==> src/rtl/alu_arbiter.sv <==
// Two-requester arbiter in front of a single shared combinational ALU.
// Grants one request at a time, issues it for one cycle, then holds the result until the owner accepts it.
module alu_arbiter #(
    parameter int DATA_W = 32,
    parameter int OP_W   = 4
) (
    input  logic              clk,
    input  logic              reset,
    input  logic [1:0]        req_valid,
    output logic [1:0]        req_ready,
    input  logic [OP_W-1:0]   req_op0,
    input  logic [OP_W-1:0]   req_op1,
    input  logic [DATA_W-1:0] req_a0,
    input  logic [DATA_W-1:0] req_b0,
    input  logic [DATA_W-1:0] req_a1,
    input  logic [DATA_W-1:0] req_b1,
    output logic [OP_W-1:0]   alu_op,
    output logic [DATA_W-1:0] alu_a,
    output logic [DATA_W-1:0] alu_b,
    input  logic [DATA_W-1:0] alu_result,
    output logic [1:0]        resp_valid,
    input  logic [1:0]        resp_ready,
    output logic [DATA_W-1:0] resp_data,
    output logic              busy
);

    typedef enum logic [1:0] {
        S_IDLE  = 2'd0,
        S_ISSUE = 2'd1,
        S_RESP  = 2'd2
    } state_t;

    state_t            r_state;
    logic              r_owner;
    logic              r_last_grant;
    logic [1:0]        r_resp_valid;
    logic [OP_W-1:0]   r_alu_op;
    logic [DATA_W-1:0] r_alu_a;
    logic [DATA_W-1:0] r_alu_b;
    logic [DATA_W-1:0] r_resp_data;

    logic [1:0]        w_grant;
    logic              w_accept;
    logic              w_sel;

    // On a tie, the requester that did not win last time goes next.
    always_comb begin
        w_grant = 2'b00;
        case (req_valid)
            2'b01:   w_grant = 2'b01;
            2'b10:   w_grant = 2'b10;
            2'b11:   w_grant = r_last_grant ? 2'b01 : 2'b10;
            default: w_grant = 2'b00;
        endcase
    end

    assign req_ready = ((r_state == S_IDLE) && !reset) ? w_grant : 2'b00;
    assign w_accept  = |(req_valid & req_ready);
    assign w_sel     = req_ready[1];

    // The ALU operand registers double as the ALU drive, so they are zeroed outside ISSUE.
    always_ff @(posedge clk or posedge reset) begin
        if (reset) begin
            r_state      <= S_IDLE;
            r_owner      <= 1'b0;
            r_last_grant <= 1'b1;
            r_resp_valid <= 2'b00;
            r_alu_op     <= '0;
            r_alu_a      <= '0;
            r_alu_b      <= '0;
            r_resp_data  <= '0;
        end else begin
            case (r_state)
                S_IDLE: begin
                    if (w_accept) begin
                        r_state      <= S_ISSUE;
                        r_owner      <= w_sel;
                        r_last_grant <= w_sel;
                        r_alu_op     <= w_sel ? req_op1 : req_op0;
                        r_alu_a      <= w_sel ? req_a1 : req_a0;
                        r_alu_b      <= w_sel ? req_b1 : req_b0;
                    end
                end
                S_ISSUE: begin
                    r_state      <= S_RESP;
                    r_resp_data  <= alu_result;
                    r_resp_valid <= r_owner ? 2'b10 : 2'b01;
                    r_alu_op     <= '0;
                    r_alu_a      <= '0;
                    r_alu_b      <= '0;
                end
                S_RESP: begin
                    if (resp_ready[r_owner]) begin
                        r_state      <= S_IDLE;
                        r_resp_valid <= 2'b00;
                    end
                end
                default: begin
                    r_state      <= S_IDLE;
                    r_resp_valid <= 2'b00;
                end
            endcase
        end
    end

    assign alu_op     = r_alu_op;
    assign alu_a      = r_alu_a;
    assign alu_b      = r_alu_b;
    assign resp_valid = r_resp_valid;
    assign resp_data  = r_resp_data;
    assign busy       = (r_state != S_IDLE);

endmodule

==> config.mk <==
export PLATFORM = ihp-sg13g2
export DESIGN_NAME = alu_arbiter
export DESIGN_NICKNAME = d
export VERILOG_FILES = /design/src/rtl/alu_arbiter.sv
export SDC_FILE = /design/constraint.sdc
export NUM_CORES = 1
export LEC_CHECK = 0
export BUFFER_PORTS_ARGS = -buffer_cell sg13g2_buf_2
export CAP_MARGIN = 30
export CORE_MARGIN = 30
export CORE_UTILIZATION = 49
export CTS_BUF_LIST = sg13g2_buf_4
export DETAILED_ROUTE_END_ITERATION = 10
export PLACE_DENSITY = 0.92
export SETUP_SLACK_MARGIN = 0.2
export SLEW_MARGIN = 40
export SYNTH_ARGS = -nofsm -noshare
export SYNTH_HDL_FRONTEND = slang
export SYNTH_SLANG_ARGS = --single-unit
==> constraint.sdc <==
create_clock -name clk -period 3.4 [get_ports clk]
set_clock_uncertainty 0.15 [all_clocks]
set_input_delay 0.85 -clock clk [delete_from_list [all_inputs] [get_ports clk]]
set_output_delay 0.85 -clock clk [all_outputs]
set_load 0.005 [all_outputs]
==> metrics.txt, run 1 <==
post-layout net count 1002; # resized after CTS 0; routability cong. between 0.6 and 0.7; total power 0.00454 W; vias in the first global route 5160; Post-Syn Area ~9500 um^2; share of the synthesized area in the top cell type 54.8%; CP required 2.40 ns; WP buf/inv 3; busiest grt layer Metal2; yosys warns 1; standard-cell row count 36; Net Sw Frac 25.3%; die width 199 um; switching power 0.00115 W; routed vias 5045; area growth from synthesis to layout 29.5%; maximum VDD drop 3.88 mV; clk slew on worst S/H paths 0.05 ns; wire per inst 34.4 um; max-fanout violation count 1; IO Pins 279; Post-route DRC 0; first drt pass iteration count 4; Top FF cell, synth dfrbpq_1; placed cells around 800; Final Instance Count excl. Fillers roughly 830; number of I/O port buffers between 200 and 300; Logic pwr share between 30% and 40%; crit path time final 2.43 ns; RSZ-0062 raised after global routing false; CP cell instances buf_2 > buf_1 > nand2_1 > nor2_1 > buf_2; Setup WS post-layout 0.968 ns; CTS tree built; Commonest cells post-synth dfrbpq_1, o21ai_1, a21o_1; Syn Inst Count 495; syn_nets 669; family with the most delay on the worst path buffers and inverters; status complete, but fails checks; clock share of power 10.2%; Critical Path Fanout Max 8; P_int approximately 0.0034 W; sequential share of the synthesized area between 50% and 60%; register bit count reported by yosys roughly 110; Final Setup Violations 0; crit path kind input pin to output port; global-route wire length before repair between 30 and 40 mm; leakage 494 nW; synth unique cells 23; Metal4 Use GR 0.179%; largest net degree at the start of global routing 17; Setup crit start req_valid[1]; initial antenna violation count 0; worst slew pin tran 0.365 ns; Synth area leader dfrbpq_1; CTS sink count between 100 and 150; synth top area cells dfrbpq_1, a21o_1, o21ai_1; slowest cell on the critical path buf_1; number of CTS-inserted buffers 17; Final ANT Viol Nets 0; failing checks max-fanout violations; Peak Freq 0.411 GHz; initial DRC count between 300 and 400; grt Metal2 use 24.4%; Initial Util between 50% and 60%; GRT Metal3 Usage 13.7%; count of max-cap constraint violations 0; DP Worst Slack between 0.8 and 0.9 ns; DIE AREA 39600 um^2; GRT Resource Usage Total a little under a tenth; fill count 950; H-tree depth 4; global route overflow 0; worst min path class flop to flop; Setup crit end kind output port; deepest clock path buffer count 2; chip height 199 um; count leader, synth dfrbpq_1; post-detail-place hpwl ~25 mm; max_slew headroom 85.5%; Reg-to-Reg Start r_last_grant; Diodes inserted 0; Tap Count 0; crit-path most repeated cell buf_2; period utilisation layout between 70% and 80%; HP Start resp_valid[0]; Hold Fails Final Rpt 0; power per cell area between 300 and 400 nW/um^2; routed vias/inst approximately 6.1; clock root buffer buf_4; Worst-Skew Late Latency approximately 0.29 ns; layout cell share with drive strength beyond 1 37.1%; Slew Limit Fails 0; hold_buf cts 0; critical path arrival 1.43 ns; worst hold slack between 0.15 and 0.2 ns; Core ar. roughly 19000 um^2; Routed Wire Length 28.6 mm; Flop pwr share 59.4%; CP startpoint kind input pin; setup_tns 0 ns; post-synthesis average cell area 19.1 um^2; postcts setup bufs 0; Max stage delay on crit path 0.18 ns
cells by family (layout without fill, tap and decap cells):
| kind of cell | Yosys count | after routing | synth area share [%] |
|---|---|---|---|
| and+or+nand+nor | 87 | 87 | 8.26 |
| AOI/OAI and AO/OA | 212 | 212 | 23.5 |
| muxes | 33 | 33 | 6.32 |
| buffers and inverters | 57 | 394 | 7.13 |
| DFF | 106 | 106 | 54.8 |
cell type report:
type	count	area [um^2]	area share, %
clock buffer	17	247	2.01
timing repair buffer	366	3160	25.8
multi-input combinational	332	3610	29.4
clock inverter	6	32.7	0.266
sequential	106	5190	42.3
inverter	5	29.0	0.237
worst min-delay path: cells and delay by family (launching register included):
family             cells  cell delay [ns]
and+or+nand+nor        1             0.04
AOI/OAI and AO/OA      1             0.04
DFF                    1             0.20
through the flow:
step                      cell area [um^2]  util (%)
after floorplan                       9470         -
after global placement               12000      63.5
after detailed placement             12000      63.5
after CTS                            12300      65.0
after global routing                 12300      65.0
final                                12300      65.0
flip-flops by register name, summed over array words and instances (netlist names):
| name | flops |
|---|---|
| r_state | 2 |
| alu_b | 32 |
| resp_data | 32 |
| alu_op | 4 |
| r_last_grant | 1 |
| alu_a | 32 |
| r_owner | 1 |
| resp_valid | 2 |
power groups by stage:
stage	clock network, W	registers (W)	logic [W]
floorplan	0	0.00269	0.000702
global placement	0	0.00270	0.00136
detailed placement	0	0.00272	0.00140
CTS	0.000473	0.00270	0.00140
global route	0.000514	0.00274	0.00151
finish	0.000461	0.00269	0.00138
path summary, 6_finish.rpt:
path | to | slack [ns] | cells after the start
setup / recovery | req_ready[1] | 0.97 | 5
max in group asynchronous | alu_a[30] | 1.60 | 5
hold / removal | resp_valid[0] | 0.16 | 2
min in group asynchronous | resp_valid[1] | 0.78 | 2
setup reg to reg | alu_op[0] | 1.79 | 7
hold reg to reg | resp_valid[0] | 0.16 | 2
layout by cell type, fill, tap and decap left out:
cell type	Yosys	final
o21ai_1	72	72
nand2b_1	2	2
nor2_2	1	1
inv_2	1	1
nand3_1	68	68
nor2b_1	1	1
nand2_1	8	8
buf_4	8	17
a21oi_2	9	9
nand2b_2	1	1
buf_2	20	279
mux2_1	33	33
a22oi_1	1	1
nor3_2	1	1
nor2_1	4	4
dfrbpq_1	106	106
a21o_1	69	69
buf_1	16	87
a21oi_1	61	61
inv_1	4	10
or2_1	1	1
layer usage:
layer / vias to the layer above / wire, um
Metal1: 2534 / -
Metal3: 158 / 11900
Metal2: 2353 / 15700
Metal5: - / 0
Metal4: 0 / 1050
Power figures use the tool's default switching activity.
==> run 2, diff against run 1 <==
- clock period: 3.4 -> 2.35 ns (I/O delays scaled with it)
==> run 2 against run 1 <==
Effect of this change: the run still ends with max-fanout violations unresolved; clock-buffer cell count unchanged; routed wire length hardly changed; critical path depth is the same; die area did not move; register-to-register slack worse by 0.93 ns; critical path type unchanged; critical endpoint is now req_ready[0].
==> metrics.txt, run 2 (synthesized netlist as in run 1, its figures left out) <==
Critical Path Fanout Max 4 (-4); Setup crit end kind output port; RSZ-0062 raised after global routing false; Metal4 Use GR 0.0894% (-0.089 points); fill count 970 (+2.1%); critical path arrival 1.13 ns (-0.30 ns); GRT Metal3 Usage 13.9% (+0.25 points); DIE AREA 39600 um^2 (unchanged); crit path time final 1.87 ns; post-detail-place hpwl 24.6 mm (+0.49%); area of placed instances 12000 um^2 (+0.36%); Final ANT Viol Nets 0 (unchanged); status complete, but fails checks; period utilisation layout 79.6%; grt Metal2 use 24.8% (+0.38 points); commonest non-fill, non-tap cell in the layout buf_2; # resized after CTS 0 (unchanged); maximum VDD drop 9.22 mV (+140%); die width 199 um (unchanged); setup_tns 0 ns (unchanged); busiest grt layer Metal2; Diodes inserted 0 (unchanged); initial antenna violation count 0 (unchanged); routed vias 4994 (-1.0%); number of CTS-inserted buffers 17 (unchanged); count of max-cap constraint violations 0 (unchanged); wire per inst 34.2 um (-0.49%); commonest cells after routing, fill and taps aside buf_2, dfrbpq_1, buf_1, o21ai_1, a21o_1; number of I/O port buffers 278 (unchanged); vias in the first global route 5221 (+1.2%); layout cell share with drive strength beyond 1 37.9% (+0.78 points); CP required 1.61 ns (-0.79 ns); CTS tree built; max_slew headroom 88.2% (+2.7 points); Hold Fails Final Rpt 0 (unchanged); deepest clock path buffer count 2 (unchanged); Tap Count 0 (unchanged); hold_buf cts 0 (unchanged); Worst-Skew Late Latency 0.29 ns (about the same); largest net degree at the start of global routing 17 (unchanged); worst min path class flop to flop; total power 0.00656 W (+45%); Routed Wire Length 28.6 mm (about the same); area growth from synthesis to layout 30.0%; routability cong. 0.595 (-1.6%); Slew Limit Fails 0 (unchanged); Core ar. 18900 um^2 (unchanged); CTS sink count 106 (unchanged); clk slew on worst S/H paths 0.05 ns (about the same); Post-route DRC 0 (unchanged); Initial Util 50.2% (unchanged); standard-cell row count 36 (unchanged); Final Setup Violations 0 (unchanged); first drt pass iteration count 4 (unchanged); chip height 199 um (unchanged); leakage 484 nW (-1.9%); CP startpoint kind input pin; global-route wire length before repair 40.5 mm (+1.6%); GRT Resource Usage Total 9.39% (+0.14 points); power per cell area 533 nW/um^2 (+44%); fin area 12300 um^2 (+0.35%); fin util 65.2% (+0.23 points); clock root buffer buf_4; global route overflow 0 (unchanged); postcts setup bufs 0 (unchanged); H-tree depth 4 (unchanged); Peak Freq between 0.5 and 0.6 GHz; crit path kind input pin to output port; routed vias/inst 5.97 (-1.5%); worst slew pin tran 0.297 ns (-0.0679 ns); post-layout net count 1006 (+0.40%); IO Pins 279 (unchanged); initial DRC count 322 (-9.8%); max-fanout violation count 1 (unchanged); failing checks max-fanout violations
run 2: cell types whose count changed in the layout (fill, tap and decap cells not counted), sizes merged:
cell,before,now
buf,383,387
run 2: worst paths after layout:
path,slack [ns],to,startpoint,cells after the start
max,0.48,req_ready[0],reset,5
min,0.16,resp_valid[0],resp_valid[0],2
max reg2reg,0.86,resp_data[9],r_state[1],5
min reg2reg,0.16,resp_valid[0],resp_valid[0],2
max in group asynchronous,1.12,alu_b[8],reset,4
min in group asynchronous,0.41,r_state[0],reset,2
run 2: through the flow:
stage | instances | worst slack, ns | hold slack (ns)
after floorplan | 495 | 0.477 | 0.131
after global placement | 813 | 0.459 | 0.140
after detailed placement | 813 | 0.397 | 0.141
after CTS | 836 | 0.474 | 0.154
after global routing | 836 | 0.372 | 0.174
final | 836 | 0.479 | 0.158
run 2: cell type report:
| class | count | area (um^2) | share of cell area (%) |
|---|---|---|---|
| timing repair buffer | 370 | 3200 | 26.0 |
| sequential | 106 | 5190 | 42.2 |
| clock inverter | 6 | 32.7 | 0.265 |
| multi-input combinational | 332 | 3610 | 29.3 |
| clock buffer | 17 | 247 | 2.00 |
| inverter | 5 | 30.8 | 0.251 |
run 2: critical path: stages:
cell     delay (ns)
buf_2          0.08
nor3_2         0.14
nand2_1        0.14
a21oi_1        0.09
buf_2          0.10
run 2: power by group:
part / total [W] / switching (W) / internal [W]
combinational: 0.00201 / 0.000968 / 0.00104
sequential: 0.00390 / 0.000295 / 0.00360
clock: 0.000653 / 0.000380 / 0.000273
total: 0.00656 / 0.00164 / 0.00491
run 2: routing by layer:
layer   routed length (um)  vias up
Metal5                   0        -
Metal1                   -     2542
Metal2               15900     2306
Metal3               11900      146
Metal4                 854        0
==> run 3, diff against run 2 <==
- ABC_AREA: not set -> 1
- CORE_UTILIZATION: 49 -> 45
- PLACE_DENSITY: 0.92 -> 0.88
- clock period: 2.35 -> 1.7 ns (I/O delays scaled with it)
==> run 3 against run 2 <==
Effect of this change: final area rose by 7.8%; setup slack got worse by 0.30 ns; critical endpoint unchanged; clock power rose by 39%; largest power group unchanged; total power rose by 39%; the flow still finishes with violations (max-fanout violations); final cell count rose by 19%; clock-buffer cell count did not move; via count rose by 11%.
==> metrics.txt, run 3 <==
count leader, synth nand2_1; post-synthesis xor/xnor area fraction 0% (unchanged); routability cong. 0.597 (+0.27%); number of I/O port buffers 278 (unchanged); initial antenna violation count 0 (unchanged); die width 207 um (+4.2%); commonest non-fill, non-tap cell in the layout buf_2; layout cell share with drive strength beyond 1 35.8% (-2.1 points); setup_tns 0 ns (unchanged); Compound-Gate Fraction of Synth Area 0.557% (-23 points); number of CTS-inserted buffers 17 (unchanged); Tap Count 0 (unchanged); register bit count reported by yosys 106 (unchanged); failing checks max-fanout violations; post-synthesis average cell area 15.6 um^2 (-19%); CP startpoint kind flop; yosys warns 1 (unchanged); clk slew on worst S/H paths 0.05 ns (about the same); CP required 1.12 ns (-0.49 ns); Critical Path Fanout Max 3 (-1); simple-gate share of the synthesized area 34.2% (+26 points); period utilisation layout 89.6%; Core ar. 21100 um^2 (+12%); Setup WS post-layout 0.176 ns (-0.302 ns); Final ANT Viol Nets 0 (unchanged); count of max-cap constraint violations 0 (unchanged); post-layout net count 1168 (+16%); Syn Inst Count 628 (+27%); reg-to-reg setup timing slack 0.24 ns (-0.62 ns); Post-route DRC 0 (unchanged); global route overflow 0 (unchanged); Worst-Skew Late Latency 0.28 ns (about the same); largest family of logic cells by synthesized area simple AND/OR/NAND/NOR gates; Slew Limit Fails 0 (unchanged); deepest clock path buffer count 2 (unchanged); area growth from synthesis to layout 35.8%; synth unique cells 18 (-22%); initial DRC count 311 (-3.4%); vias in the first global route 5618 (+7.6%); Reg-to-Reg Start r_state[1]; Initial Util 46.3% (-3.8 points); critical path arrival 0.95 ns (-0.18 ns); crit path time final 1.52 ns; H-tree depth 4 (unchanged); chip height 207 um (+4.2%); Hold Crit Endpoint alu_b[2]; power per cell area 688 nW/um^2 (+29%); Routed Wire Length 30.4 mm (+6.1%); mux share of post-synthesis cell area 5.94% (-0.38 points); maximum VDD drop 20.6 mV (+120%); DP Worst Slack 0.00665 ns (-0.390 ns); sequential share of the synthesized area 53.1% (-1.7 points); hold depth 2 (unchanged); clock root buffer buf_4; standard-cell row count 38 (+5.6%); routed vias/inst 5.54 (-7.3%); routed vias 5528 (+11%); status complete, but fails checks; total power 0.00913 W (+39%); crit path kind flop to output port; CTS tree built; DIE AREA 43000 um^2 (+8.6%); wire per inst 30.4 um (-11%); Commonest cells post-synth nand2_1, nand3_1, dfrbpq_1; worst min path class flop to flop; Synth area leader dfrbpq_1; commonest cells after routing, fill and taps aside buf_2, nand2_1, nand3_1, dfrbpq_1, buf_1; max_slew headroom 90.1% (+1.9 points); max-fanout violation count 1 (unchanged); global-route wire length before repair 42.7 mm (+5.4%); Peak Freq approximately 0.66 GHz; share of the synthesized area in the top cell type 53.1% (-1.7 points); Setup crit end kind output port; RSZ-0062 raised after global routing true; largest net degree at the start of global routing 17 (unchanged); worst slew pin tran 0.248 ns (-0.0485 ns); CTS sink count 106 (unchanged); Post-Syn Area 9780 um^2 (+3.2%); synth top area cells dfrbpq_1, nand2_1, nand3_1; leakage 573 nW (+18%); Final Setup Violations 0 (unchanged); first drt pass iteration count 4 (unchanged); IO Pins 279 (unchanged); post-detail-place hpwl 25.6 mm (+3.7%); FF-to-FF End alu_b[7]; syn_nets 802 (+20%); GRT Resource Usage Total 9.09% (-0.31 points); r2r worst-path depth 11 (+6); Top FF cell, synth dfrbpq_1; HP Start alu_b[2]; Diodes inserted 0 (unchanged); Hold Fails Final Rpt 0 (unchanged)
run 3: worst max-delay path, stage by stage (launching register included):
cell      delay (ns)
dfrbpq_2        0.20
nor3_2          0.15
nand2b_1        0.11
buf_2           0.11
inv_4           0.03
buf_8           0.07
run 3: cell type report:
type                    count  area, um^2
clock inverters             6        32.7
multi-input cells         461        3990
repair buffers            398        3730
flip-flops and latches    106        5200
fillers                  1135        7820
clock buffers              17         247
inverters                  10        74.4
run 3: power by group:
group	internal (W)	total, W	switching (W)
sequential	0.00475	0.00509	0.000339
combinational	0.00158	0.00313	0.00155
clock	0.000377	0.000909	0.000531
run 3: cells by family (layout without fill, tap and decap cells):
kind of cell           after synthesis  count (layout)
AND/OR/NAND/NOR                    423             423
flip-flops                         106             106
multiplexers                        32              32
AO/OA/AOI/OAI                        6               6
buffers and inverters               61             431
run 3: stage by stage:
step / cell area [um^2] / util, % / hold WS (ns) / std cells
5_1_grt: 13300 / 62.9 / 0.135 / 998
4_1_cts: 13000 / 61.6 / 0.148 / 991
3_3_place_gp: 12600 / 59.5 / 0.131 / 955
2_1_floorplan: 9780 / - / 0.128 / 628
6_report: 13300 / 62.9 / 0.147 / 998
3_5_place_dp: 12600 / 59.5 / 0.134 / 955
run 3: metal layers:
layer / wire (um) / GRT usage [%] / share of wire [%]
Metal2: 16700 / 23.9 / 55
Metal3: 12500 / 13.4 / 41
Metal4: 1170 / 0.165 / 3.9
Metal5: 0 / 0 / 0
run 3: worst max path at each step:
stage               cells past startpoint         start  slack (ns)           end
floorplan                               7  req_valid[1]        0.21  req_ready[1]
global placement                        9  req_valid[0]        0.03     alu_a[11]
detailed placement                      9  req_valid[0]       0.007     alu_a[12]
CTS                                     5    r_state[1]        0.17  req_ready[0]
global route                            5    r_state[1]        0.10  req_ready[0]
finish                                  5    r_state[1]        0.18  req_ready[0]
run 3: repair_timing:
item / in CTS / in global routing
hold buffers: 0 / 0
setup buffers: 13 / 7
resized for setup: 10 / 44
pin swaps: 4 / 3
endpoints found under the setup margin: 2 / 72
